## config.mk

```make
export PLATFORM = asap7
export DESIGN_NAME = reorder_buffer_flat
export DESIGN_NICKNAME = d
export VERILOG_FILES = /design/src/rtl/reorder_buffer_if.sv /design/src/rtl/reorder_buffer.sv /design/src/flat_wrapper.sv
export SDC_FILE = /design/constraint.sdc
export NUM_CORES = 1
export LEC_CHECK = 0
export ABC_AREA = 1
export BUFFER_PORTS_ARGS = -buffer_cell BUFx2_ASAP7_75t_R
export CORE_MARGIN = 1
export CORE_UTILIZATION = 62
export CORNER = TC
export CTS_BUF_LIST = BUFx4_ASAP7_75t_R BUFx8_ASAP7_75t_R BUFx16f_ASAP7_75t_R
export DETAILED_ROUTE_END_ITERATION = 7
export HOLD_SLACK_MARGIN = 15.0
export PLACE_DENSITY = 0.93
export SETUP_SLACK_MARGIN = 20.0
export SYNTH_ARGS = -nofsm -noshare
export SYNTH_HDL_FRONTEND = slang
export SYNTH_SLANG_ARGS = --single-unit
```

## constraint.sdc

```tcl
# times in ps, capacitances in fF
create_clock -name clk -period 450 [get_ports clk]
set_input_delay 45 -clock clk [delete_from_list [all_inputs] [get_ports clk]]
set_output_delay 45 -clock clk [all_outputs]
set_load 5 [all_outputs]
```

## src/rtl/reorder_buffer_if.sv

```systemverilog
// Rename/execute/retire bundle of the reorder buffer.
// master = rename + execution side, slave = the ROB.
interface reorder_buffer_if #(
    parameter int DEPTH  = 16,
    parameter int AREG_W = 5,
    parameter int PREG_W = 6
);
    localparam int TAG_W = $clog2(DEPTH);

    logic              flush;
    logic              alloc_valid;
    logic              alloc_has_rd;
    logic [AREG_W-1:0] alloc_rd;
    logic [PREG_W-1:0] alloc_prd_new;
    logic [PREG_W-1:0] alloc_prd_old;
    logic              alloc_ready;
    logic [TAG_W-1:0]  alloc_tag;
    logic              stall_out;
    logic              complete_valid;
    logic [TAG_W-1:0]  complete_tag;
    logic              commit_valid;
    logic [AREG_W-1:0] commit_rd;
    logic [PREG_W-1:0] commit_prd_new;
    logic              commit_free;
    logic [PREG_W-1:0] commit_prd_old;
    logic [TAG_W:0]    count;

    modport master (
        output flush, alloc_valid, alloc_has_rd, alloc_rd, alloc_prd_new, alloc_prd_old,
               complete_valid, complete_tag,
        input  alloc_ready, alloc_tag, stall_out, commit_valid, commit_rd, commit_prd_new,
               commit_free, commit_prd_old, count
    );

    modport slave (
        input  flush, alloc_valid, alloc_has_rd, alloc_rd, alloc_prd_new, alloc_prd_old,
               complete_valid, complete_tag,
        output alloc_ready, alloc_tag, stall_out, commit_valid, commit_rd, commit_prd_new,
               commit_free, commit_prd_old, count
    );
endinterface

```

## src/rtl/reorder_buffer.sv

```systemverilog
// In-order retirement buffer: allocates at tail, marks done on writeback,
// retires from head and hands the superseded physical register back to rename.
module reorder_buffer #(
    parameter int DEPTH  = 16,
    parameter int AREG_W = 5,
    parameter int PREG_W = 6
) (
    input  logic             clk,
    input  logic             rst,
    reorder_buffer_if.slave  rob
);
    localparam int TAG_W = $clog2(DEPTH);

    logic [DEPTH-1:0]  r_valid;
    logic [DEPTH-1:0]  r_done;
    logic [DEPTH-1:0]  r_has_rd;
    logic [AREG_W-1:0] r_rd      [DEPTH];
    logic [PREG_W-1:0] r_prd_new [DEPTH];
    logic [PREG_W-1:0] r_prd_old [DEPTH];
    logic [TAG_W-1:0]  r_head;
    logic [TAG_W-1:0]  r_tail;
    logic [TAG_W:0]    r_count;

    logic              w_alloc_ready;
    logic              w_alloc_fire;
    logic              w_commit_fire;
    logic              w_complete_fire;
    logic [TAG_W:0]    w_count_next;

    assign w_alloc_ready   = (r_count != (TAG_W+1)'(DEPTH));
    assign w_alloc_fire    = rob.alloc_valid & w_alloc_ready;
    assign w_commit_fire   = r_valid[r_head] & r_done[r_head];
    // A slot being allocated this cycle is still invalid, but exclude it explicitly for clarity.
    assign w_complete_fire = rob.complete_valid & r_valid[rob.complete_tag]
                             & ~(w_alloc_fire & (rob.complete_tag == r_tail));
    assign w_count_next    = r_count + (TAG_W+1)'(w_alloc_fire) - (TAG_W+1)'(w_commit_fire);

    assign rob.alloc_ready    = w_alloc_ready;
    assign rob.stall_out      = ~w_alloc_ready;
    assign rob.alloc_tag      = r_tail;
    assign rob.count          = r_count;
    assign rob.commit_valid   = w_commit_fire;
    assign rob.commit_free    = w_commit_fire & r_has_rd[r_head];
    assign rob.commit_rd      = w_commit_fire ? r_rd[r_head]      : '0;
    assign rob.commit_prd_new = w_commit_fire ? r_prd_new[r_head] : '0;
    assign rob.commit_prd_old = w_commit_fire ? r_prd_old[r_head] : '0;

    // Control state. Flush still lets the head commit combinationally; its state update is dropped.
    always_ff @(posedge clk) begin
        if (rst || rob.flush) begin
            r_valid <= '0;
            r_done  <= '0;
            r_head  <= '0;
            r_tail  <= '0;
            r_count <= '0;
        end else begin
            if (w_complete_fire) begin
                r_done[rob.complete_tag] <= 1'b1;
            end
            if (w_commit_fire) begin
                r_valid[r_head] <= 1'b0;
                r_done[r_head]  <= 1'b0;
                r_head          <= r_head + TAG_W'(1);
            end
            if (w_alloc_fire) begin
                r_valid[r_tail] <= 1'b1;
                r_done[r_tail]  <= 1'b0;
                r_tail          <= r_tail + TAG_W'(1);
            end
            r_count <= w_count_next;
        end
    end

    // Entry payload carries no reset; it is only observed through a valid entry.
    always_ff @(posedge clk) begin
        if (w_alloc_fire && !rob.flush && !rst) begin
            r_has_rd[r_tail]  <= rob.alloc_has_rd;
            r_rd[r_tail]      <= rob.alloc_rd;
            r_prd_new[r_tail] <= rob.alloc_prd_new;
            r_prd_old[r_tail] <= rob.alloc_prd_old;
        end
    end
endmodule
```

## src/flat_wrapper.sv

```systemverilog
// flat-port wrapper written by rule: the top's interface ports become plain ports
module reorder_buffer_flat 
#(
    parameter int DEPTH  = 16,
    parameter int AREG_W = 5,
    parameter int PREG_W = 6
)
  (clk, rst, rob_flush, rob_alloc_valid, rob_alloc_has_rd, rob_alloc_rd, rob_alloc_prd_new, rob_alloc_prd_old, rob_complete_valid, rob_complete_tag, rob_alloc_ready, rob_alloc_tag, rob_stall_out, rob_commit_valid, rob_commit_rd, rob_commit_prd_new, rob_commit_free, rob_commit_prd_old, rob_count);
  reorder_buffer_if #(.DEPTH(DEPTH), .AREG_W(AREG_W), .PREG_W(PREG_W)) rob_i ();
  input  logic clk;
  input  logic rst;
  input wire logic [$bits(rob_i.flush)-1:0] rob_flush;
  input wire logic [$bits(rob_i.alloc_valid)-1:0] rob_alloc_valid;
  input wire logic [$bits(rob_i.alloc_has_rd)-1:0] rob_alloc_has_rd;
  input wire logic [$bits(rob_i.alloc_rd)-1:0] rob_alloc_rd;
  input wire logic [$bits(rob_i.alloc_prd_new)-1:0] rob_alloc_prd_new;
  input wire logic [$bits(rob_i.alloc_prd_old)-1:0] rob_alloc_prd_old;
  input wire logic [$bits(rob_i.complete_valid)-1:0] rob_complete_valid;
  input wire logic [$bits(rob_i.complete_tag)-1:0] rob_complete_tag;
  output wire logic [$bits(rob_i.alloc_ready)-1:0] rob_alloc_ready;
  output wire logic [$bits(rob_i.alloc_tag)-1:0] rob_alloc_tag;
  output wire logic [$bits(rob_i.stall_out)-1:0] rob_stall_out;
  output wire logic [$bits(rob_i.commit_valid)-1:0] rob_commit_valid;
  output wire logic [$bits(rob_i.commit_rd)-1:0] rob_commit_rd;
  output wire logic [$bits(rob_i.commit_prd_new)-1:0] rob_commit_prd_new;
  output wire logic [$bits(rob_i.commit_free)-1:0] rob_commit_free;
  output wire logic [$bits(rob_i.commit_prd_old)-1:0] rob_commit_prd_old;
  output wire logic [$bits(rob_i.count)-1:0] rob_count;
  assign rob_i.flush = rob_flush;
  assign rob_i.alloc_valid = rob_alloc_valid;
  assign rob_i.alloc_has_rd = rob_alloc_has_rd;
  assign rob_i.alloc_rd = rob_alloc_rd;
  assign rob_i.alloc_prd_new = rob_alloc_prd_new;
  assign rob_i.alloc_prd_old = rob_alloc_prd_old;
  assign rob_i.complete_valid = rob_complete_valid;
  assign rob_i.complete_tag = rob_complete_tag;
  assign rob_alloc_ready = rob_i.alloc_ready;
  assign rob_alloc_tag = rob_i.alloc_tag;
  assign rob_stall_out = rob_i.stall_out;
  assign rob_commit_valid = rob_i.commit_valid;
  assign rob_commit_rd = rob_i.commit_rd;
  assign rob_commit_prd_new = rob_i.commit_prd_new;
  assign rob_commit_free = rob_i.commit_free;
  assign rob_commit_prd_old = rob_i.commit_prd_old;
  assign rob_count = rob_i.count;
  reorder_buffer #(.DEPTH(DEPTH), .AREG_W(AREG_W), .PREG_W(PREG_W)) u_core (.clk(clk), .rst(rst), .rob(rob_i));
endmodule
```

## asap7_excerpts/config.mk

```make
# Some lines of asap7/config.mk
# A value set with ?= is a default, which the design's own settings replace.
export DONT_USE_CELLS          = *x1p*_ASAP7* *xp*_ASAP7*
export DONT_USE_CELLS          += SDF* ICG*
export MIN_ROUTING_LAYER       ?= M2
export MIN_CLK_ROUTING_LAYER   ?= M4
export MAX_ROUTING_LAYER       ?= M7
```

## asap7_excerpts/tech.lef

```lef
# Some lines of asap7/lef/asap7_tech_1x_201209.lef
LAYER M1
  TYPE ROUTING ;
  DIRECTION VERTICAL ;
  PITCH 0.036 ;
  WIDTH 0.018 ;
END M1
LAYER M2
  TYPE ROUTING ;
  DIRECTION HORIZONTAL ;
  WIDTH 0.018 ;
  PITCH 0.045 0.036 ;
END M2
LAYER M3
  TYPE ROUTING ;
  DIRECTION VERTICAL ;
  PITCH 0.036 ;
  WIDTH 0.018 ;
END M3
LAYER M4
  TYPE ROUTING ;
  DIRECTION HORIZONTAL ;
  PITCH 0.048 ;
  WIDTH 0.024 ;
END M4
LAYER M5
  TYPE ROUTING ;
  DIRECTION VERTICAL ;
  PITCH 0.048 ;
  WIDTH 0.024 ;
END M5
LAYER M6
  TYPE ROUTING ;
  DIRECTION HORIZONTAL ;
  PITCH 0.064 ;
  WIDTH 0.032 ;
END M6
LAYER M7
  TYPE ROUTING ;
  DIRECTION VERTICAL ;
  PITCH 0.064 ;
  WIDTH 0.032 ;
  TYPE ROUTING ;
  DIRECTION VERTICAL ;
END M7
# Some lines of asap7/lef/asap7sc7p5t_28_R_1x_220121a.lef
SITE asap7sc7p5t
  CLASS CORE ;
  SIZE 0.054 BY 0.270 ;
END asap7sc7p5t
```

## asap7_excerpts/setRC.tcl

```tcl
# Some lines of asap7/setRC.tcl
# kohm/um and fF/um, for estimates until the routed wires are extracted.
set_layer_rc -layer M2 -resistance 4.62311E-02 -capacitance 1.84542E-01
set_layer_rc -layer M3 -resistance 3.63251E-02 -capacitance 1.53955E-01
set_layer_rc -layer M4 -resistance 2.03083E-02 -capacitance 1.89434E-01
set_layer_rc -layer M5 -resistance 1.93005E-02 -capacitance 1.71593E-01
set_layer_rc -layer M6 -resistance 1.18619E-02 -capacitance 1.76146E-01
set_layer_rc -layer M7 -resistance 1.25311E-02 -capacitance 1.47030E-01
set_wire_rc -signal -resistance 3.23151E-02 -capacitance 1.73323E-01
set_wire_rc -clock -resistance 5.13971E-02 -capacitance 1.44549E-01
```

## asap7_excerpts/cells.lib

```liberty
/* Excerpt of the cell library that the flow read, with its values unchanged. It holds, for a
   selection of cell families, the type with the most instances after synthesis of the first run.
   Some cells of the worst setup path after layout of the first run are included. Some of that
   path's arcs have their delay table, with only the index points near the path's slews and loads.
   All files have the units and conditions of the first. Other cells, attributes and tables are
   omitted. */
/* asap7/lib/NLDM/asap7sc7p5t_AO_RVT_TT_nldm_211120.lib.gz */
library (asap7sc7p5t_AO_RVT_TT_nldm_211120) {
  delay_model : table_lookup;
  capacitive_load_unit (1,ff);
  leakage_power_unit : "1pW";
  time_unit : "1ps";
  voltage_unit : "1V";
  input_threshold_pct_fall : 50;
  input_threshold_pct_rise : 50;
  nom_temperature : 25;
  nom_voltage : 0.7;
  output_threshold_pct_fall : 50;
  output_threshold_pct_rise : 50;
  slew_lower_threshold_pct_fall : 10;
  slew_lower_threshold_pct_rise : 10;
  slew_upper_threshold_pct_fall : 90;
  slew_upper_threshold_pct_rise : 90;
  operating_conditions (PVT_0P7V_25C) {
    process : 1;
    temperature : 25;
    voltage : 0.7;
  }
  cell (AO21x1_ASAP7_75t_R) {
    area : 0.08748;
    leakage_power () {
      value : 121.333;
    }
    pin (Y) {
      direction : output;
      function : "(A1 * A2) + (B)";
      max_capacitance : 46.08;
    }
    pin (A1) {
      direction : input;
      capacitance : 0.556025;
    }
    pin (A2) {
      direction : input;
      capacitance : 0.57002;
    }
    pin (B) {
      direction : input;
      capacitance : 0.570737;
    }
  }
}
/* asap7/lib/NLDM/asap7sc7p5t_INVBUF_RVT_TT_nldm_220122.lib.gz */
library (asap7sc7p5t_INVBUF_RVT_TT_nldm_211120) {
  lu_table_template (delay_template_7x7_x1) {
    variable_1 : input_net_transition;
    variable_2 : total_output_net_capacitance;
  }
  cell (BUFx2_ASAP7_75t_R) {
    area : 0.0729;
    leakage_power () {
      value : 136.426;
    }
    pin (Y) {
      direction : output;
      function : "A";
      max_capacitance : 92.16;
    }
    pin (A) {
      direction : input;
      capacitance : 0.534279;
    }
  }
  cell (BUFx6f_ASAP7_75t_R) {
    area : 0.1458;
    pin (Y) {
      direction : output;
      function : "A";
      max_capacitance : 184.32;
      timing () {
        related_pin : "A";
        timing_sense : positive_unate;
        timing_type : combinational;
        cell_rise (delay_template_7x7_x1) {
          index_1 ("20, 40");
          index_2 ("2.88, 5.76");
          values ( \
            "19.7255, 22.1322", \
            "24.7103, 27.1907" \
          );
        }
      }
    }
    pin (A) {
      direction : input;
      capacitance : 1.20287;
    }
  }
}
/* asap7/lib/NLDM/asap7sc7p5t_OA_RVT_TT_nldm_211120.lib.gz */
library (asap7sc7p5t_OA_RVT_TT_nldm_211120) {
  lu_table_template (delay_template_7x7_x1) {
    variable_1 : input_net_transition;
    variable_2 : total_output_net_capacitance;
  }
  cell (OAI21x1_ASAP7_75t_R) {
    area : 0.11664;
    leakage_power () {
      value : 140.085;
    }
    pin (Y) {
      direction : output;
      function : "(!A1 * !A2) + (!B)";
      max_capacitance : 46.08;
      timing () {
        related_pin : "A1";
        timing_sense : negative_unate;
        timing_type : combinational;
        cell_fall (delay_template_7x7_x1) {
          index_1 ("20, 40, 80");
          index_2 ("0.72, 1.44");
          values ( \
            "10.4612, 12.9974", \
            "12.9795, 16.0822", \
            "16.2554, 20.3794" \
          );
        }
      }
    }
    pin (A1) {
      direction : input;
      capacitance : 1.1124;
    }
    pin (A2) {
      direction : input;
      capacitance : 0.952497;
    }
    pin (B) {
      direction : input;
      capacitance : 1.25069;
    }
  }
}
/* asap7/lib/NLDM/asap7sc7p5t_SEQ_RVT_TT_nldm_220123.lib */
library (asap7sc7p5t_SEQ_RVT_TT_nldm_220123) {
  lu_table_template (delay_template_7x7) {
    variable_1 : input_net_transition;
    variable_2 : total_output_net_capacitance;
  }
  cell (DFFHQNx1_ASAP7_75t_R) {
    area : 0.2916;
    leakage_power () {
      value : 229.737;
    }
    pin (QN) {
      direction : output;
      function : "IQN";
      max_capacitance : 46.08;
    }
    pin (CLK) {
      direction : input;
      capacitance : 0.474736;
    }
    pin (D) {
      direction : input;
      capacitance : 0.558822;
    }
    ff (IQN,IQNN) {
      clocked_on : "CLK";
      next_state : "!D";
    }
  }
  cell (DFFHQNx2_ASAP7_75t_R) {
    area : 0.30618;
    pin (QN) {
      direction : output;
      function : "IQN";
      max_capacitance : 92.16;
      timing () {
        related_pin : "CLK";
        timing_sense : non_unate;
        timing_type : rising_edge;
        cell_fall (delay_template_7x7) {
          index_1 ("10, 20, 40");
          index_2 ("2.88, 5.76, 11.52");
          values ( \
            "64.7409, 74.138, 87.8668", \
            "68.0518, 77.445, 91.1746", \
            "73.7106, 83.1076, 96.8401" \
          );
        }
      }
    }
    pin (CLK) {
      direction : input;
      capacitance : 0.474859;
    }
    pin (D) {
      direction : input;
      capacitance : 0.559029;
    }
    ff (IQN,IQNN) {
      clocked_on : "CLK";
      next_state : "!D";
    }
  }
}
/* asap7/lib/NLDM/asap7sc7p5t_SIMPLE_RVT_TT_nldm_211120.lib.gz */
library (asap7sc7p5t_SIMPLE_RVT_TT_nldm_211120) {
  lu_table_template (delay_template_7x7_x1) {
    variable_1 : input_net_transition;
    variable_2 : total_output_net_capacitance;
  }
  cell (NAND2x1_ASAP7_75t_R) {
    area : 0.08748;
    leakage_power () {
      value : 91.2355;
    }
    pin (Y) {
      direction : output;
      function : "(!A) + (!B)";
      max_capacitance : 46.08;
    }
    pin (A) {
      direction : input;
      capacitance : 0.990183;
    }
    pin (B) {
      direction : input;
      capacitance : 0.990331;
    }
  }
  cell (NOR2x1_ASAP7_75t_R) {
    area : 0.08748;
    pin (Y) {
      direction : output;
      function : "(!A * !B)";
      max_capacitance : 46.08;
      timing () {
        related_pin : "A";
        timing_sense : negative_unate;
        timing_type : combinational;
        cell_fall (delay_template_7x7_x1) {
          index_1 ("20, 40");
          index_2 ("2.88, 5.76");
          values ( \
            "21.2972, 30.6636", \
            "28.065, 37.7846" \
          );
        }
      }
    }
    pin (A) {
      direction : input;
      capacitance : 1.00136;
    }
    pin (B) {
      direction : input;
      capacitance : 1.01718;
    }
  }
}
```

# [After elaboration in Yosys (flattened, before gate mapping)]
# Memories as Yosys holds them, arrays and structs flattened. A register that Yosys moved wholly into a read port is not among the register bits.
# Cells that the tools add are included.
[totals] out_inout_bits=30 inputBits=27 reg_bits=61 elab_cells=78 n_memories=3 ramBits=272
[mem_list] memory="u_core.r_prd_new" words=16 word_bits=6 rd=1 rd_ports_with_merged_regs=1 wr=1 line_no="reorder_buffer.sv:18" rtl="logic [PREG_W-1:0] r_prd_new [DEPTH];"
[mem_list] memory="u_core.r_prd_old" words=16 word_bits=6 rd=1 rd_ports_with_merged_regs=1 wr=1 line_no="reorder_buffer.sv:19" rtl="logic [PREG_W-1:0] r_prd_old [DEPTH];"
[mem_list] memory="u_core.r_rd" words=16 word_bits=5 rd=1 rd_ports_with_merged_regs=1 wr=1 line_no="reorder_buffer.sv:17" rtl="logic [AREG_W-1:0] r_rd [DEPTH];"
[op_classes] reduce_logical=8 n_lt_le_gt_ge=6 n_bitwise=15 n_mux=34 n_eq_ne=2 n_addsub=4
[ops] operator="16-bit two-way mux" n=8
[ops] operator="16-bit AND" n=3
[ops] operator="16-bit inverter" n=2
[ops] operator="16-bit bitwise OR" n=2
[ops] operator="4-bit two-way mux" n=6
[ops] operator="1-bit binary-select mux with 4-bit select" n=4
[ops] operator="16-bit bitwise mux" n=1
[ops] operator="4-bit by 5-bit less-than comparator with 1-bit output (second input constant)" n=3
[ops] operator="1-bit demux with 4-bit select" n=3
[ops] operator="4-bit by 1-bit >= comparator with 1-bit output (second input constant)" n=3
[ops] operator="6-bit two-way mux" n=2
[ops] operator="1-bit two-way mux" n=9
[ops] operator="4-bit by 1-bit adder with 4-bit output (second input constant)" n=2
[ops] operator="1-bit AND" n=6
[ops] operator="5-bit by 1-bit adder with 5-bit output" n=1
[ops] operator="1-bit logical AND" n=5
[ops] operator="5-bit two-way mux" n=1
[ops] operator="5-bit inequality test (second input constant)" n=1
[ops] operator="5-bit by 1-bit subtractor with 5-bit output" n=1
[ops] operator="4-bit == test" n=1
[ops] operator="1-bit logical NOT" n=2
[ops] operator="1-bit inverter" n=2
[ops] operator="1-bit logical OR" n=1

# [Logic depth before layout (Yosys ltp)]
# Gate-level depths: netlist of the first run.
[depth] ltp_word=12 ltp_mapped=17 depth_no_buf=15

# [Worst setup path before layout of the first run]
# OpenSTA, ideal clock, no wires.
[synth_path] path_type="reg-to-reg" from="reg u_core.r_head[2]" to="reg u_core.r_count[4], in the netlist u_core.rob.count[4]" setup_time_ps=18.2 required_ps=431.8 path_slack_ps=24.1 synth_period_minus_slack_ps=425.9 arrival_time_ps=407.7 stages_incl_launch_ff=16 path_buffers=0 cell_sequence="DFFHQNx1 > INVx1 > NAND2x1 > INVx1 > OAI21x1 > NAND2x1 > NOR2x1 > NOR2x2 > XOR2x2 > NOR2x1 > INVx1 > FAx1 > NOR2x1 > AO21x1 > AOI21x1 > OA21x2"
[synth_between] elab_chain_cells=4 elab_cells_between_ends=6 classes_between="add/sub (1); mux (4); bitwise (1)"
[synth_lines] item="start: declaration" line_no="reorder_buffer.sv:20" rtl="logic [TAG_W-1:0] r_head;"
[synth_lines] item="start signal: assignment" line_no="reorder_buffer.sv:63" rtl="r_head <= r_head + TAG_W'(1);"
[synth_lines] item="1-bit binary-select mux with 4-bit select" line_no="reorder_buffer.sv:32" rtl="assign w_commit_fire = r_valid[r_head] & r_done[r_head];"
[synth_lines] item="1-bit two-way mux (not written as such)" line_no="reorder_buffer.sv:32"
[synth_lines] item="1-bit AND *" line_no="reorder_buffer.sv:32"
[synth_lines] item="5-bit by 1-bit subtractor with 5-bit output *" line_no="reorder_buffer.sv:36" rtl="assign w_count_next = r_count + (TAG_W+1)'(w_alloc_fire) - (TAG_W+1)'(w_commit_fire);"
[synth_lines] item="end signal: assignment" line_no="reorder_buffer.sv:70" rtl="r_count <= w_count_next;"
[synth_lines] item="end: declaration" line_no="reorder_buffer.sv:22" rtl="logic [TAG_W:0] r_count;"
# Mark *: on every way between the ends. The rest lies on a longest branch, timed or not. The select of a mux whose other input is x is not followed.
# A chain may end at the register's enable or synchronous reset.

# [Worst setup path after layout of the first run]
[layout_path] from="reg u_core.r_head[0]" to="out rob_commit_rd[4]"
[layout_between] elab_chain_cells=4 elab_cells_between_ends=6 classes_between="mux (5); bitwise (1)"
[layout_lines] item="1-bit binary-select mux with 4-bit select" line_no="reorder_buffer.sv:32"
[layout_lines] item="1-bit two-way mux (not written as such)" line_no="reorder_buffer.sv:32"
[layout_lines] item="1-bit AND *" line_no="reorder_buffer.sv:32"
[layout_lines] item="5-bit two-way mux *" line_no="reorder_buffer.sv:44" rtl="assign rob.commit_rd = w_commit_fire ? r_rd[r_head] : '0;"
[layout_lines] item="end: declaration" line_no="flat_wrapper.sv:24" rtl="output wire logic [$bits(rob_i.commit_rd)-1:0] rob_commit_rd;"
# Marked as above.

# [Cells and area after synthesis of the first run, for the excerpt's cell types]
[synth_cells_by_type] cell="NAND2x1" n=363 area_um2=31.755
[synth_cells_by_type] cell="DFFHQNx1" n=337 area_um2=98.269
[synth_cells_by_type] cell="OAI21x1" n=323 area_um2=37.675
[synth_cells_by_type] cell="AO21x1" n=282 area_um2=24.669
[synth_cells_by_type] cell="BUFx2" n=87 area_um2=6.342
[synth_cells_by_type] cell="NOR2x1" n=51 area_um2=4.461
[synth_cells_by_type] cell="BUFx6f" n=26 area_um2=3.791
[synth_cells_by_type] cell="types not in the excerpt (27)" n=398 area_um2=40.620
[synth_cells_by_type] cell="total" n=1867 area_um2=247.583

# [Slew, load and delay along the final worst setup path of the first run]
# Loads are pin plus wire capacitance. Wire resistance can move a delay away from a plain table lookup.
[layout_path_start] path_type="reg-to-output" launch_clk_at_ps=96.7
[layout_arcs] cell="DFFHQNx2" arc="CLK -> QN" edges="rise -> fall" input_wire_delay_ps=0.0 input_slew_ps=15.8 fanout=6 load_fF=5.97 arc_delay_ps=76.3 out_arrival_ps=173.0
[layout_arcs] cell="BUFx6f" arc="A -> Y" edges="fall -> fall" input_wire_delay_ps=0.7 input_slew_ps=42.0 fanout=9 load_fF=11.40 arc_delay_ps=33.1 out_arrival_ps=206.7
[layout_arcs] cell="NOR2x1" arc="B -> Y" edges="fall -> rise" input_wire_delay_ps=0.5 input_slew_ps=19.8 fanout=2 load_fF=2.41 arc_delay_ps=19.5 out_arrival_ps=226.8
[layout_arcs] cell="INVx1" arc="A -> Y" edges="rise -> fall" input_wire_delay_ps=0.3 input_slew_ps=28.0 fanout=1 load_fF=1.15 arc_delay_ps=13.6 out_arrival_ps=240.7
[layout_arcs] cell="AOI21x1" arc="A2 -> Y" edges="fall -> rise" input_wire_delay_ps=0.1 input_slew_ps=14.7 fanout=1 load_fF=1.26 arc_delay_ps=15.0 out_arrival_ps=255.8
[layout_arcs] cell="OAI21x1" arc="A1 -> Y" edges="rise -> fall" input_wire_delay_ps=0.1 input_slew_ps=26.9 fanout=1 load_fF=1.11 arc_delay_ps=12.8 out_arrival_ps=268.7
[layout_arcs] cell="NAND2x1" arc="A -> Y" edges="fall -> rise" input_wire_delay_ps=0.1 input_slew_ps=16.6 fanout=1 load_fF=1.47 arc_delay_ps=17.6 out_arrival_ps=286.3
[layout_arcs] cell="NOR2x1" arc="A -> Y" edges="rise -> fall" input_wire_delay_ps=0.2 input_slew_ps=20.6 fanout=2 load_fF=3.56 arc_delay_ps=23.5 out_arrival_ps=310.0
[layout_arcs] cell="NOR2x2" arc="A -> Y" edges="fall -> rise" input_wire_delay_ps=0.7 input_slew_ps=31.5 fanout=2 load_fF=3.23 arc_delay_ps=19.4 out_arrival_ps=330.1
[layout_arcs] cell="BUFx12f" arc="A -> Y" edges="rise -> rise" input_wire_delay_ps=0.4 input_slew_ps=22.8 fanout=17 load_fF=17.13 arc_delay_ps=21.9 out_arrival_ps=352.4
[layout_arcs] cell="OA21x2" arc="B -> Y" edges="rise -> rise" input_wire_delay_ps=7.9 input_slew_ps=32.1 fanout=1 load_fF=3.64 arc_delay_ps=32.4 out_arrival_ps=392.7
[layout_arcs] cell="BUFx6f" arc="A -> Y" edges="rise -> rise" input_wire_delay_ps=1.8 input_slew_ps=23.4 fanout=1 load_fF=5.16 arc_delay_ps=22.2 out_arrival_ps=416.7
[layout_path_end] arrival_time_ps=417.4 required_ps=405.0 path_slack_ps=-12.4

==> flow_metrics.py, run 1 <==
metrics = {
    "route": {
        "post_route_antenna_net_violation_count": 0,
        "drt_first_pass_iters": 4,
        "wl_per_cell_um": 2.57,
        "route.detailed.vias_per_inst": 8.13,
        "drt_iter0_markers": 388,
        "route.vias.total": 16885,
        "route.m3.wl_mm": 2.77,
        "drt-total-wl_mm": 5.33,
        "m4RoutedLength_um": 760,
        "wirelength_m2_mm": 1.66,
        "drcViolationCount": 0,
    },
    "cts": {
        "cts.sink_count": 337,
        "clkLatencyLatePin_ps": 97,
        "cts_tree": "done",
        "cts_inserted_buffers": 39,
        "clkSlewWorstSetupHoldPaths_ps": 16,
        "cts_root_buf": "BUFx4_ASAP7_75t_R",
        "max-clock-path-buffers": 3,
        "htreeDepth": 2,
    },
    "global_routing": {
        "grt_first_pass_wirelength_mm": 8.17,
        "grt_pass1_vias": 15614,
        "global_route_overflow": 0,
        "grt_start_max_net_pins": 69,
        "aggregate_global_route_resource_usage": 0.131,
    },
    "power_and_ir_drop": {
        "power_density_nw_per_um2": 6890,
        "standby_leakage_power_nw": 283,
        "cell_internal_pwr_mw": 1.42,
        "net-switching-power_uw": 402,
        "combPwrFrac": 0.066,
        "irDropWorstVdd_mv": 3.30,
        "power.share.switching": 0.220,
        "clockPowerShare": 0.403,
        "power_frac_seq": 0.531,
    },
    "hold_path": {
        "min_from": "rob_flush",
        "min_delay_worst_endpoint": "u_core.rob.alloc_tag[0]",
        "hold_path_class": "input port to register",
        "worst_hold_path.num_cells": 4,
    },
    "floorplanning": {
        "die-area_um2": 483,
        "die_w_um": 22.0,
        "starting_density_of_the_core": 0.630,
        "fp.dieH_um": 22.0,
        "core_area_um2": 393,
        "row_count": 73,
        "i_o_pin_cnt": 57,
    },
    "setup_path": {
        "critical_path.top_delay_family": "buffers and inverters",
        "regToRegSetupSlack_ps": 0.8,
        "critical_path.max_fanout": 17,
        "critical-path-max-stage-delay_ps": 76,
        "buffering_stage_count_on_the_worst_path_with_inverters_included": 4,
        "data_arrival_at_the_endpoint_of_the_critical_path_ps": 417,
        "worst_setup_ep_type": "output port",
        "endpoint_of_the_most_critical_register_to_register_path": "u_core.rob.count[4]",
        "worstPathCellList": "BUFx6f, NOR2x1, INVx1, AOI21x1, OAI21x1, NAND2x1, NOR2x1, NOR2x2, BUFx12f, OA21x2, BUFx6f",
        "reg2regPathDepth": 17,
        "crit_start_category": "register",
        "r2r-start": "u_core.r_head[0]",
        "worstPathRequired_ps": 405,
        "crit_path_top_delay_cell": "DFFHQNx2_ASAP7_75t_R",
        "critical_path_class": "register to output port",
    },
    "sta": {
        "timing.fmax_mhz": 2160,
        "timing.final.crit_period_ps": 462,
        "finalHoldWorstSlack_ps": 15.8,
        "fin_tns_setup_ps": -118,
        "fin_ws_ps": -12.4,
        "finalSetupViolations": 17,
        "rsz0062_at_grt": "true",
        "final.setup_skew_ps": 5.23,
        "timing_max_transition_violations_final": 0,
        "tightestPinTransition_ps": 165,
        "final.period_utilization": 1.03,
        "final_hold_fails": 0,
        "maxSlewHeadroom": 0.483,
    },
    "cells_and_area": {
        "multi_input_comb_area_um2": 131,
        "final_cells": 2077,
        "final_net_count": 1932,
        "register_cell_area_after_layout_um2": 98.3,
        "layout-area-overhead-vs-synth_pct": 7.12,
        "utilization": 0.675,
        "antennaDiodeCount": 0,
        "nFillCells": 1702,
        "layout-drive-gt1-share": 0.185,
    },
    "yosys": {
        "yosysMostFrequentCell": "NAND2x1_ASAP7_75t_R",
        "avgSynthCellArea_um2": 0.133,
        "synth.ff_latch_count": 337,
        "synth_top_area_cell": "DFFHQNx1_ASAP7_75t_R",
        "synth.yosys.seq_area_share": 0.397,
        "synthesis.nets": 1895,
        "synthFlopType": "DFFHQNx1_ASAP7_75t_R",
        "synth_area_leaders": "DFFHQNx1_ASAP7_75t_R 40%, OAI21x1_ASAP7_75t_R 15%, NAND2x1_ASAP7_75t_R 13%",
        "area_fraction_of_the_dominant_cell_type_after_synthesis": 0.397,
        "async_reset_ff_frac": 0,
        "ys_top_cells_by_count": "363 x NAND2x1_ASAP7_75t_R, 337 x DFFHQNx1_ASAP7_75t_R, 323 x OAI21x1_ASAP7_75t_R",
        "count_of_yosys_warnings_during_synthesis": 1,
        "synthCells": 1867,
        "yosysUniqueCellTypes": 34,
        "syn_area_um2": 248,
    },
    "place": {
        "dp_slack_ps": 21.2,
        "portBuffers": 56,
        "gpl.final_weighted_congestion": 0.604,
        "placedCellCount": 1965,
        "place_hpwl_mm": 3.35,
    },
    "job": {
        "drv.max_cap_violation_count": 0,
    },
    "outcome": {
        "result_of_the_run": "finished, violations left",
        "violations": "setup timing",
    },
}
[state kept, by name, indices dropped and copies added (netlist names), named ones only]
name and cells:
u_core.r_done 16, u_core.rob.count 5, u_core.r_prd_new 96, u_core.r_has_rd 16, u_core.rob.alloc_tag 4, u_core.r_head 4
u_core.r_rd 80, u_core.r_prd_old 96, u_core.r_valid 16
[per-layer routing]
layer / share of wire / vias to the layer above / global-route usage
M6: 0.00038 / 0 / 0
M4: 0.14 / 138 / 0.0267
M2: 0.31 / 9202 / 0.295
M3: 0.52 / 1227 / 0.288
M7: 0 / - / 0
M1: - / 6316 / -
M5: 0.025 / 2 / 0.0238
[metrics by stage]
stage / area, um2 / total power [mW]
finish: 265 / 1.83
global route: 265 / 1.86
CTS: 265 / 1.82
detailed placement: 248 / 1.11
global placement: 248 / 1.11
floorplan: 248 / 1.10
[power groups by stage]
| stage | Sequential [mW] | Combinational (mW) | Clock [mW] |
|---|---|---|---|
| global route | 0.970 | 0.126 | 0.762 |
| global placement | 0.997 | 0.114 | 0 |
| floorplan | 0.994 | 0.109 | 0 |
| CTS | 0.970 | 0.120 | 0.733 |
| finish | 0.969 | 0.121 | 0.736 |
| detailed placement | 0.998 | 0.116 | 0 |
[cell families (layout without fill, tap and decap cells)]
group / after synthesis / count (layout) / share of synthesized area
AOI/OAI and AO/OA: 746 / 746 / 0.319
and+or+nand+nor: 540 / 540 / 0.204
DFF: 337 / 337 / 0.397
buffers and inverters: 236 / 300 / 0.0752
xor gates and xnor gates: 7 / 7 / 0.00453
adders and majority gates: 1 / 1 / 0.000824
[cell type report]
cell class	count	share of cell area
Multi-Input combinational cell	1294	0.495
Sequential cell	337	0.371
Timing Repair Buffer	153	0.0646
Clock buffer	66	0.0383
Tap cell	146	0.0161
Inverter	78	0.0145
Clock inverter	2	0.000495
Timing Repair inverter	1	0.000330
[how the worst max path moves through the flow]
| stage | slack (ps) | endpoint | cells after the start | start |
|---|---|---|---|---|
| global route | -26 | rob_commit_prd_new[0] | 11 | u_core.r_head[0] |
| finish | -12 | rob_commit_rd[4] | 11 | u_core.r_head[0] |
| global placement | 30 | u_core.rob.count[4] | 16 | u_core.r_head[0] |
| detailed placement | 21 | u_core.rob.count[4] | 16 | u_core.r_head[0] |
| floorplan | 24 | u_core.rob.count[4] | 15 | u_core.r_head[2] |
| CTS | -4 | rob_commit_rd[4] | 11 | u_core.r_head[0] |
[layout by cell type (no fill, tap or decap), drive strengths merged]
master	instances
AND2	14
AND3	36
AND4	1
AO21	282
AO22	10
AO221	3
AOI21	83
AOI211	1
BUF	219
DFFHQN	337
FA	1
INV	81
NAND2	381
NAND3	2
NOR2	70
NOR3	5
OA21	23
OA211	17
OAI21	323
OAI22	4
OR2	6
OR3	25
XOR2	7
[worst min-delay path, delay by kind of cell]
family                 cells  cell delay (ps)
buffers and inverters      2               45
AND/OR/NAND/NOR            2               35
[timing repair]
action | CTS | global route
endpoints found under the setup margin | 19 | 20
pin swaps | 9 | 5
endpoints found under the hold margin | 292 | 0
hold buffers | 20 | 0
cloned | 4 | 0
gates resized for setup | 86 | 5
setup buffers | 17 | 3
(Power assumes the default switching activity.)
==> inputs of run 2 (changes only) <==
Settings changed: CELL_PAD_IN_SITES_DETAIL_PLACEMENT set to 1, CELL_PAD_IN_SITES_GLOBAL_PLACEMENT set to 1, CORE_UTILIZATION 62 to 51, PLACE_DENSITY 0.93 to 0.94.
==> run 2 against run 1 <==
Against the previous run: the flow still finishes with violations (setup timing); critical path depth is the same; worst setup slack gained 3.6 ps; via count increased by 0.61%; power down 4.4%; clock skew grew 3.5 ps; core utilization fell by 13 points; wire length rose by 11%; flip-flop and latch count did not move; critical endpoint unchanged.
==> flow_metrics.py, run 2 (same netlist as run 1, synthesis figures left out) <==
metrics = {
    "job": {
        "drv.max_cap_violation_count": 0,
    },
    "sta": {
        "tightestPinTransition_ps": 170,
        "final_hold_fails": 0,
        "final.setup_skew_ps": 8.75,
        "fin_tns_setup_ps": -71.3,
        "finalHoldWorstSlack_ps": 15.5,
        "rsz0062_at_grt": "true",
        "timing.fmax_mhz": 2180,
        "timing.final.crit_period_ps": 459,
        "timing_max_transition_violations_final": 0,
        "finalSetupViolations": 14,
        "maxSlewHeadroom": 0.467,
        "fin_ws_ps": -8.82,
        "final.period_utilization": 1.02,
    },
    "global_routing": {
        "grt_pass1_vias": 16216,
        "grt_first_pass_wirelength_mm": 9.04,
        "global_route_overflow": 0,
        "grt_start_max_net_pins": 69,
        "aggregate_global_route_resource_usage": 0.121,
    },
    "cts": {
        "cts_tree": "done",
        "cts_root_buf": "BUFx8_ASAP7_75t_R",
        "cts_inserted_buffers": 19,
        "clkLatencyLatePin_ps": 91,
        "max-clock-path-buffers": 3,
        "cts.sink_count": 337,
        "htreeDepth": 1,
        "clkSlewWorstSetupHoldPaths_ps": 21,
    },
    "setup_path": {
        "worst_setup_ep_type": "output port",
        "critical_path_class": "register to output port",
        "worstPathCellList": "BUFx6f, INVx6, NAND2x1, AOI21x1, OAI21x1, NAND2x1, NOR2x1, NOR2x2, BUFx12f, OA21x2, BUFx6f",
        "crit_path_top_delay_cell": "DFFHQNx2_ASAP7_75t_R",
        "buffering_stage_count_on_the_worst_path_with_inverters_included": 4,
        "crit_start_category": "register",
        "worstPathRequired_ps": 405,
        "critical_path.max_fanout": 18,
        "critical-path-max-stage-delay_ps": 78,
        "critical_path.top_delay_family": "buffers and inverters",
        "data_arrival_at_the_endpoint_of_the_critical_path_ps": 414,
    },
    "place": {
        "place_hpwl_mm": 3.67,
        "portBuffers": 56,
        "dp_slack_ps": 22.8,
        "gpl.final_weighted_congestion": 0.597,
    },
    "route": {
        "route.detailed.vias_per_inst": 8.24,
        "drt_first_pass_iters": 4,
        "wl_per_cell_um": 2.86,
        "route.vias.total": 16988,
        "post_route_antenna_net_violation_count": 0,
        "drt-total-wl_mm": 5.90,
        "drt_iter0_markers": 315,
        "drcViolationCount": 0,
    },
    "cells_and_area": {
        "antennaDiodeCount": 0,
        "reg.largest.list": "u_core.r_prd_new: 96 flops, u_core.r_prd_old: 96 flops, u_core.r_rd: 80 flops",
        "layout-drive-gt1-share": 0.169,
        "layout.cells.most_common": "NAND2x1_ASAP7_75t_R",
        "layout-area-overhead-vs-synth_pct": 6.06,
        "most-common-layout-cells": "356 x NAND2x1_ASAP7_75t_R, 334 x DFFHQNx1_ASAP7_75t_R, 323 x OAI21x1_ASAP7_75t_R",
        "final_net_count": 1917,
    },
    "floorplanning": {
        "die_w_um": 24.0,
        "die-area_um2": 578,
        "starting_density_of_the_core": 0.515,
        "row_count": 81,
        "i_o_pin_cnt": 57,
        "core_area_um2": 481,
        "fp.dieH_um": 24.0,
    },
    "hold_path": {
        "hold_path_class": "input port to register",
    },
    "outcome": {
        "result_of_the_run": "finished, violations left",
        "violations": "setup timing",
    },
    "power_and_ir_drop": {
        "power_density_nw_per_um2": 6650,
        "irDropWorstVdd_mv": 4.18,
        "standby_leakage_power_nw": 278,
        "total_power_mw": 1.75,
    },
}
-- run 2: cell types whose count changed in the layout (fill, tap and decap cells not counted), moves of 3 or more --
cell,change
BUFx16f_ASAP7_75t_R,+17
BUFx3_ASAP7_75t_R,+19
BUFx4_ASAP7_75t_R,-20
BUFx6f_ASAP7_75t_R,-9
BUFx8_ASAP7_75t_R,-38
INVx1_ASAP7_75t_R,+3
INVx2_ASAP7_75t_R,-3
NOR2x1_ASAP7_75t_R,+3
NOR2x2_ASAP7_75t_R,-3
-- run 2: power by group --
| group | internal, mW | switching, mW | leakage [nW] |
|---|---|---|---|
| logic | 0.0562 | 0.0661 | 194 |
| registers | 0.938 | 0.0278 | 72.7 |
| clock network | 0.332 | 0.324 | 11.7 |
| total | 1.33 | 0.418 | 278 |
-- run 2: routing by layer --
layer / global-route usage / up-vias / wire length [um]
M7: 0 / - / 0
M2: 0.277 / 9560 / 2040
M6: 0 / 0 / 0
M5: 0.0150 / 2 / 108
M3: 0.272 / 1052 / 3120
M4: 0.0200 / 105 / 628
M1: - / 6269 / -
-- run 2: tightest hold or removal path, cell delays in order --
cell                 delay [ps]
BUFx2_ASAP7_75t_R            35
NAND2x1_ASAP7_75t_R          27
OAI21x1_ASAP7_75t_R           9
-- run 2: metrics by stage --
step | cell area [um2] | std cells | utilization
after global routing | 263 | 2061 | 0.546
final | 263 | 2061 | 0.546
after detailed placement | 248 | 1983 | 0.515
after CTS | 261 | 2055 | 0.543
after floorplan | 248 | 1867 | -
after global placement | 248 | 1983 | 0.515
-- run 2: cell type report --
type	count	area, um2
Clock buffer	25	6.93
Clock inverter	6	1.06
Fill cell	3159	218
Inverter	78	3.78
Multi-Input combinational cell	1294	131
Sequential cell	337	98.3
Tap cell	162	4.72
Timing Repair Buffer	159	16.5
-- run 2: worst paths after layout --
kind | start | endpoint | slack (ps) | cells past startpoint
min | rob_alloc_prd_new[4] | u_core.r_prd_new[11][4] | 16 | 3
max reg2reg | u_core.r_head[0] | u_core.rob.count[4] | -2 | 17
max | u_core.r_head[0] | rob_commit_rd[4] | -9 | 11
min reg2reg | u_core.r_prd_new[3][0] | u_core.r_prd_new[3][0] | 51 | 1
-- run 2: repair_timing --
| action | in CTS | in global routing |
|---|---|---|
| endpoints found under the setup margin | 20 | 22 |
| hold endpoints to repair | 163 | 0 |
| gates cloned | 4 | 0 |
| setup buffers | 17 | 6 |
| pin swaps | 7 | 4 |
| hold buffers | 20 | 0 |
| gates resized for setup | 62 | 31 |
==> inputs of run 3 (changes only) <==
Settings changed: CORE_UTILIZATION 51 to 46, GPL_ROUTABILITY_DRIVEN set to 0, PLACE_DENSITY 0.94 to 0.9, RECOVER_POWER set to 50.
Clock period 450 ps to 390 ps, I/O delays scaled along.
==> run 3 against run 2 <==
Against the previous run: the flow still finishes with violations (setup timing); cell area grew 1.1%; die area grew 9.9%; power grew 13%; flip-flop and latch count is the same; largest power group unchanged.
==> flow_metrics.py, run 3 (same netlist as run 1, synthesis figures left out) <==
metrics = {
    "cells_and_area": {
        "antennaDiodeCount": 0,
        "final_cells": 2103,
        "layout.cells.most_common": "NAND2x1_ASAP7_75t_R",
        "nFillCells": 3330,
        "final_net_count": 1949,
        "multi_input_comb_area_um2": 131,
        "register_cell_area_after_layout_um2": 98.3,
        "layout-area-overhead-vs-synth_pct": 7.26,
        "layout-drive-gt1-share": 0.188,
        "most-common-layout-cells": "359 x NAND2x1_ASAP7_75t_R, 334 x DFFHQNx1_ASAP7_75t_R, 323 x OAI21x1_ASAP7_75t_R",
        "final_area_um2": 266,
        "reg.largest.list": "u_core.r_prd_new: 96 flops, u_core.r_prd_old: 96 flops, u_core.r_rd: 80 flops",
    },
    "global_routing": {
        "grt_pass1_vias": 16040,
        "global_route_overflow": 0,
        "grt_start_max_net_pins": 54,
        "aggregate_global_route_resource_usage": 0.111,
        "grt_first_pass_wirelength_mm": 9.00,
    },
    "setup_path": {
        "data_arrival_at_the_endpoint_of_the_critical_path_ps": 409,
        "endpoint_of_the_most_critical_register_to_register_path": "u_core.r_rd[13][1]",
        "worst_setup_ep_type": "output port",
        "critical_path_class": "register to output port",
        "timing.critical_path.from": "u_core.r_head[0]",
        "crit_start_category": "register",
        "worstPathRequired_ps": 351,
        "endpoint": "rob_commit_rd[2]",
        "regToRegSetupSlack_ps": -58,
        "reg2regPathDepth": 12,
        "critical_path.max_fanout": 9,
        "r2r-start": "u_core.rob.count[1]",
    },
    "sta": {
        "rsz0062_at_grt": "true",
        "finalHoldWorstSlack_ps": 21.2,
        "finalSetupViolations": 210,
        "timing_max_transition_violations_final": 0,
        "timing.fmax_mhz": 2230,
        "final.period_utilization": 1.15,
        "final_hold_fails": 0,
        "final.setup_skew_ps": 7.49,
        "timing.final.crit_period_ps": 448,
        "fin_ws_ps": -58.4,
        "tightestPinTransition_ps": 178,
        "maxSlewHeadroom": 0.445,
    },
    "outcome": {
        "violations": "setup timing",
        "result_of_the_run": "finished, violations left",
    },
    "route": {
        "drt_first_pass_iters": 6,
        "route.vias.total": 16946,
        "route.detailed.vias_per_inst": 8.06,
        "drt-total-wl_mm": 5.92,
        "wl_per_cell_um": 2.81,
        "drcViolationCount": 0,
        "drt_iter0_markers": 305,
        "post_route_antenna_net_violation_count": 0,
    },
    "job": {
        "drv.max_cap_violation_count": 0,
    },
    "cts": {
        "clkSlewWorstSetupHoldPaths_ps": 22,
        "cts_root_buf": "BUFx8_ASAP7_75t_R",
        "htreeDepth": 1,
        "cts_inserted_buffers": 19,
        "max-clock-path-buffers": 3,
        "cts_tree": "done",
        "cts.sink_count": 337,
        "clkLatencyLatePin_ps": 90,
    },
    "floorplanning": {
        "i_o_pin_cnt": 57,
        "die-area_um2": 635,
        "starting_density_of_the_core": 0.466,
        "die_w_um": 25.2,
        "core_area_um2": 532,
        "row_count": 85,
        "fp.dieH_um": 25.2,
    },
    "power_and_ir_drop": {
        "power_density_nw_per_um2": 7450,
        "standby_leakage_power_nw": 285,
        "irDropWorstVdd_mv": 3.36,
        "total_power_mw": 1.98,
    },
    "place": {
        "place_hpwl_mm": 3.86,
        "placedCellCount": 2018,
        "dpl-instance-area_um2": 252,
        "portBuffers": 56,
    },
    "hold_path": {
        "hold_path_class": "input port to register",
    },
}
-- run 3: timing repair --
action                                  CTS  global route
pin swaps                                 8            22
gates cloned                              4             0
gates resized for setup                  89            15
endpoints found under the setup margin   37            78
setup buffers                            13            11
endpoints found under the hold margin   290             0
hold buffers                             24             0
-- run 3: metrics by stage --
stage | TNS, ps | utilization | setup slack [ps]
2_1_floorplan | -14.0 | - | -14.0
3_3_place_gp | -22.2 | 0.473 | -22.2
3_5_place_dp | -33.3 | 0.473 | -31.9
4_1_cts | -932 | 0.498 | -51.0
5_1_grt | -8035 | 0.499 | -72.0
6_report | -4596 | 0.499 | -58.4
-- run 3: power breakdown --
| part | leakage [nW] | switching (mW) | internal [mW] |
|---|---|---|---|
| combinational | 202 | 0.0789 | 0.0657 |
| clock | 10.6 | 0.360 | 0.358 |
| sequential | 72.7 | 0.0321 | 1.08 |
-- run 3: cell type report --
type                            count  share of cell area
Clock buffer                       28              0.0250
Clock inverter                      5             0.00165
Inverter                           78              0.0144
Multi-Input combinational cell   1295               0.495
Sequential cell                   337               0.370
Tap cell                          170              0.0187
Timing Repair Buffer              190              0.0752
-- run 3: worst min-delay path by stage --
stage	start	to	slack, ps	cells after the start
3_5_place_dp	u_core.r_prd_new[15][3]	u_core.r_prd_new[15][3]	51	1
3_3_place_gp	u_core.r_prd_old[15][5]	u_core.r_prd_old[15][5]	50	1
2_1_floorplan	u_core.r_prd_new[11][5]	u_core.r_prd_new[11][5]	49	1
6_report	rob_alloc_prd_new[5]	u_core.r_prd_new[9][5]	21	4
5_1_grt	rob_alloc_rd[4]	u_core.r_rd[15][4]	18	4
4_1_cts	rst	u_core.r_has_rd[2]	19	5
-- run 3: metal layers --
layer  up-vias  wire length [um]  global-route usage
M1        6336                 -                   -
M2        9707              2090               0.248
M3         829              3200               0.252
M4          74               532              0.0175
M5           0                91              0.0125
M6           0                 0                   0
M7           -                 0                   0
-- run 3: worst max-delay path, cell delays in order (launching register included) --
cell and delay [ps]:
DFFHQNx2_ASAP7_75t_R 82, BUFx6f_ASAP7_75t_R 35, NOR2x2_ASAP7_75t_R 14, INVx2_ASAP7_75t_R 9, AOI21x1_ASAP7_75t_R 17, OAI21x1_ASAP7_75t_R 13, NAND2x1_ASAP7_75t_R 18, NOR2x1_ASAP7_75t_R 20
NOR2x2_ASAP7_75t_R 25, BUFx12f_ASAP7_75t_R 24, OA21x2_ASAP7_75t_R 29, BUFx6f_ASAP7_75t_R 21
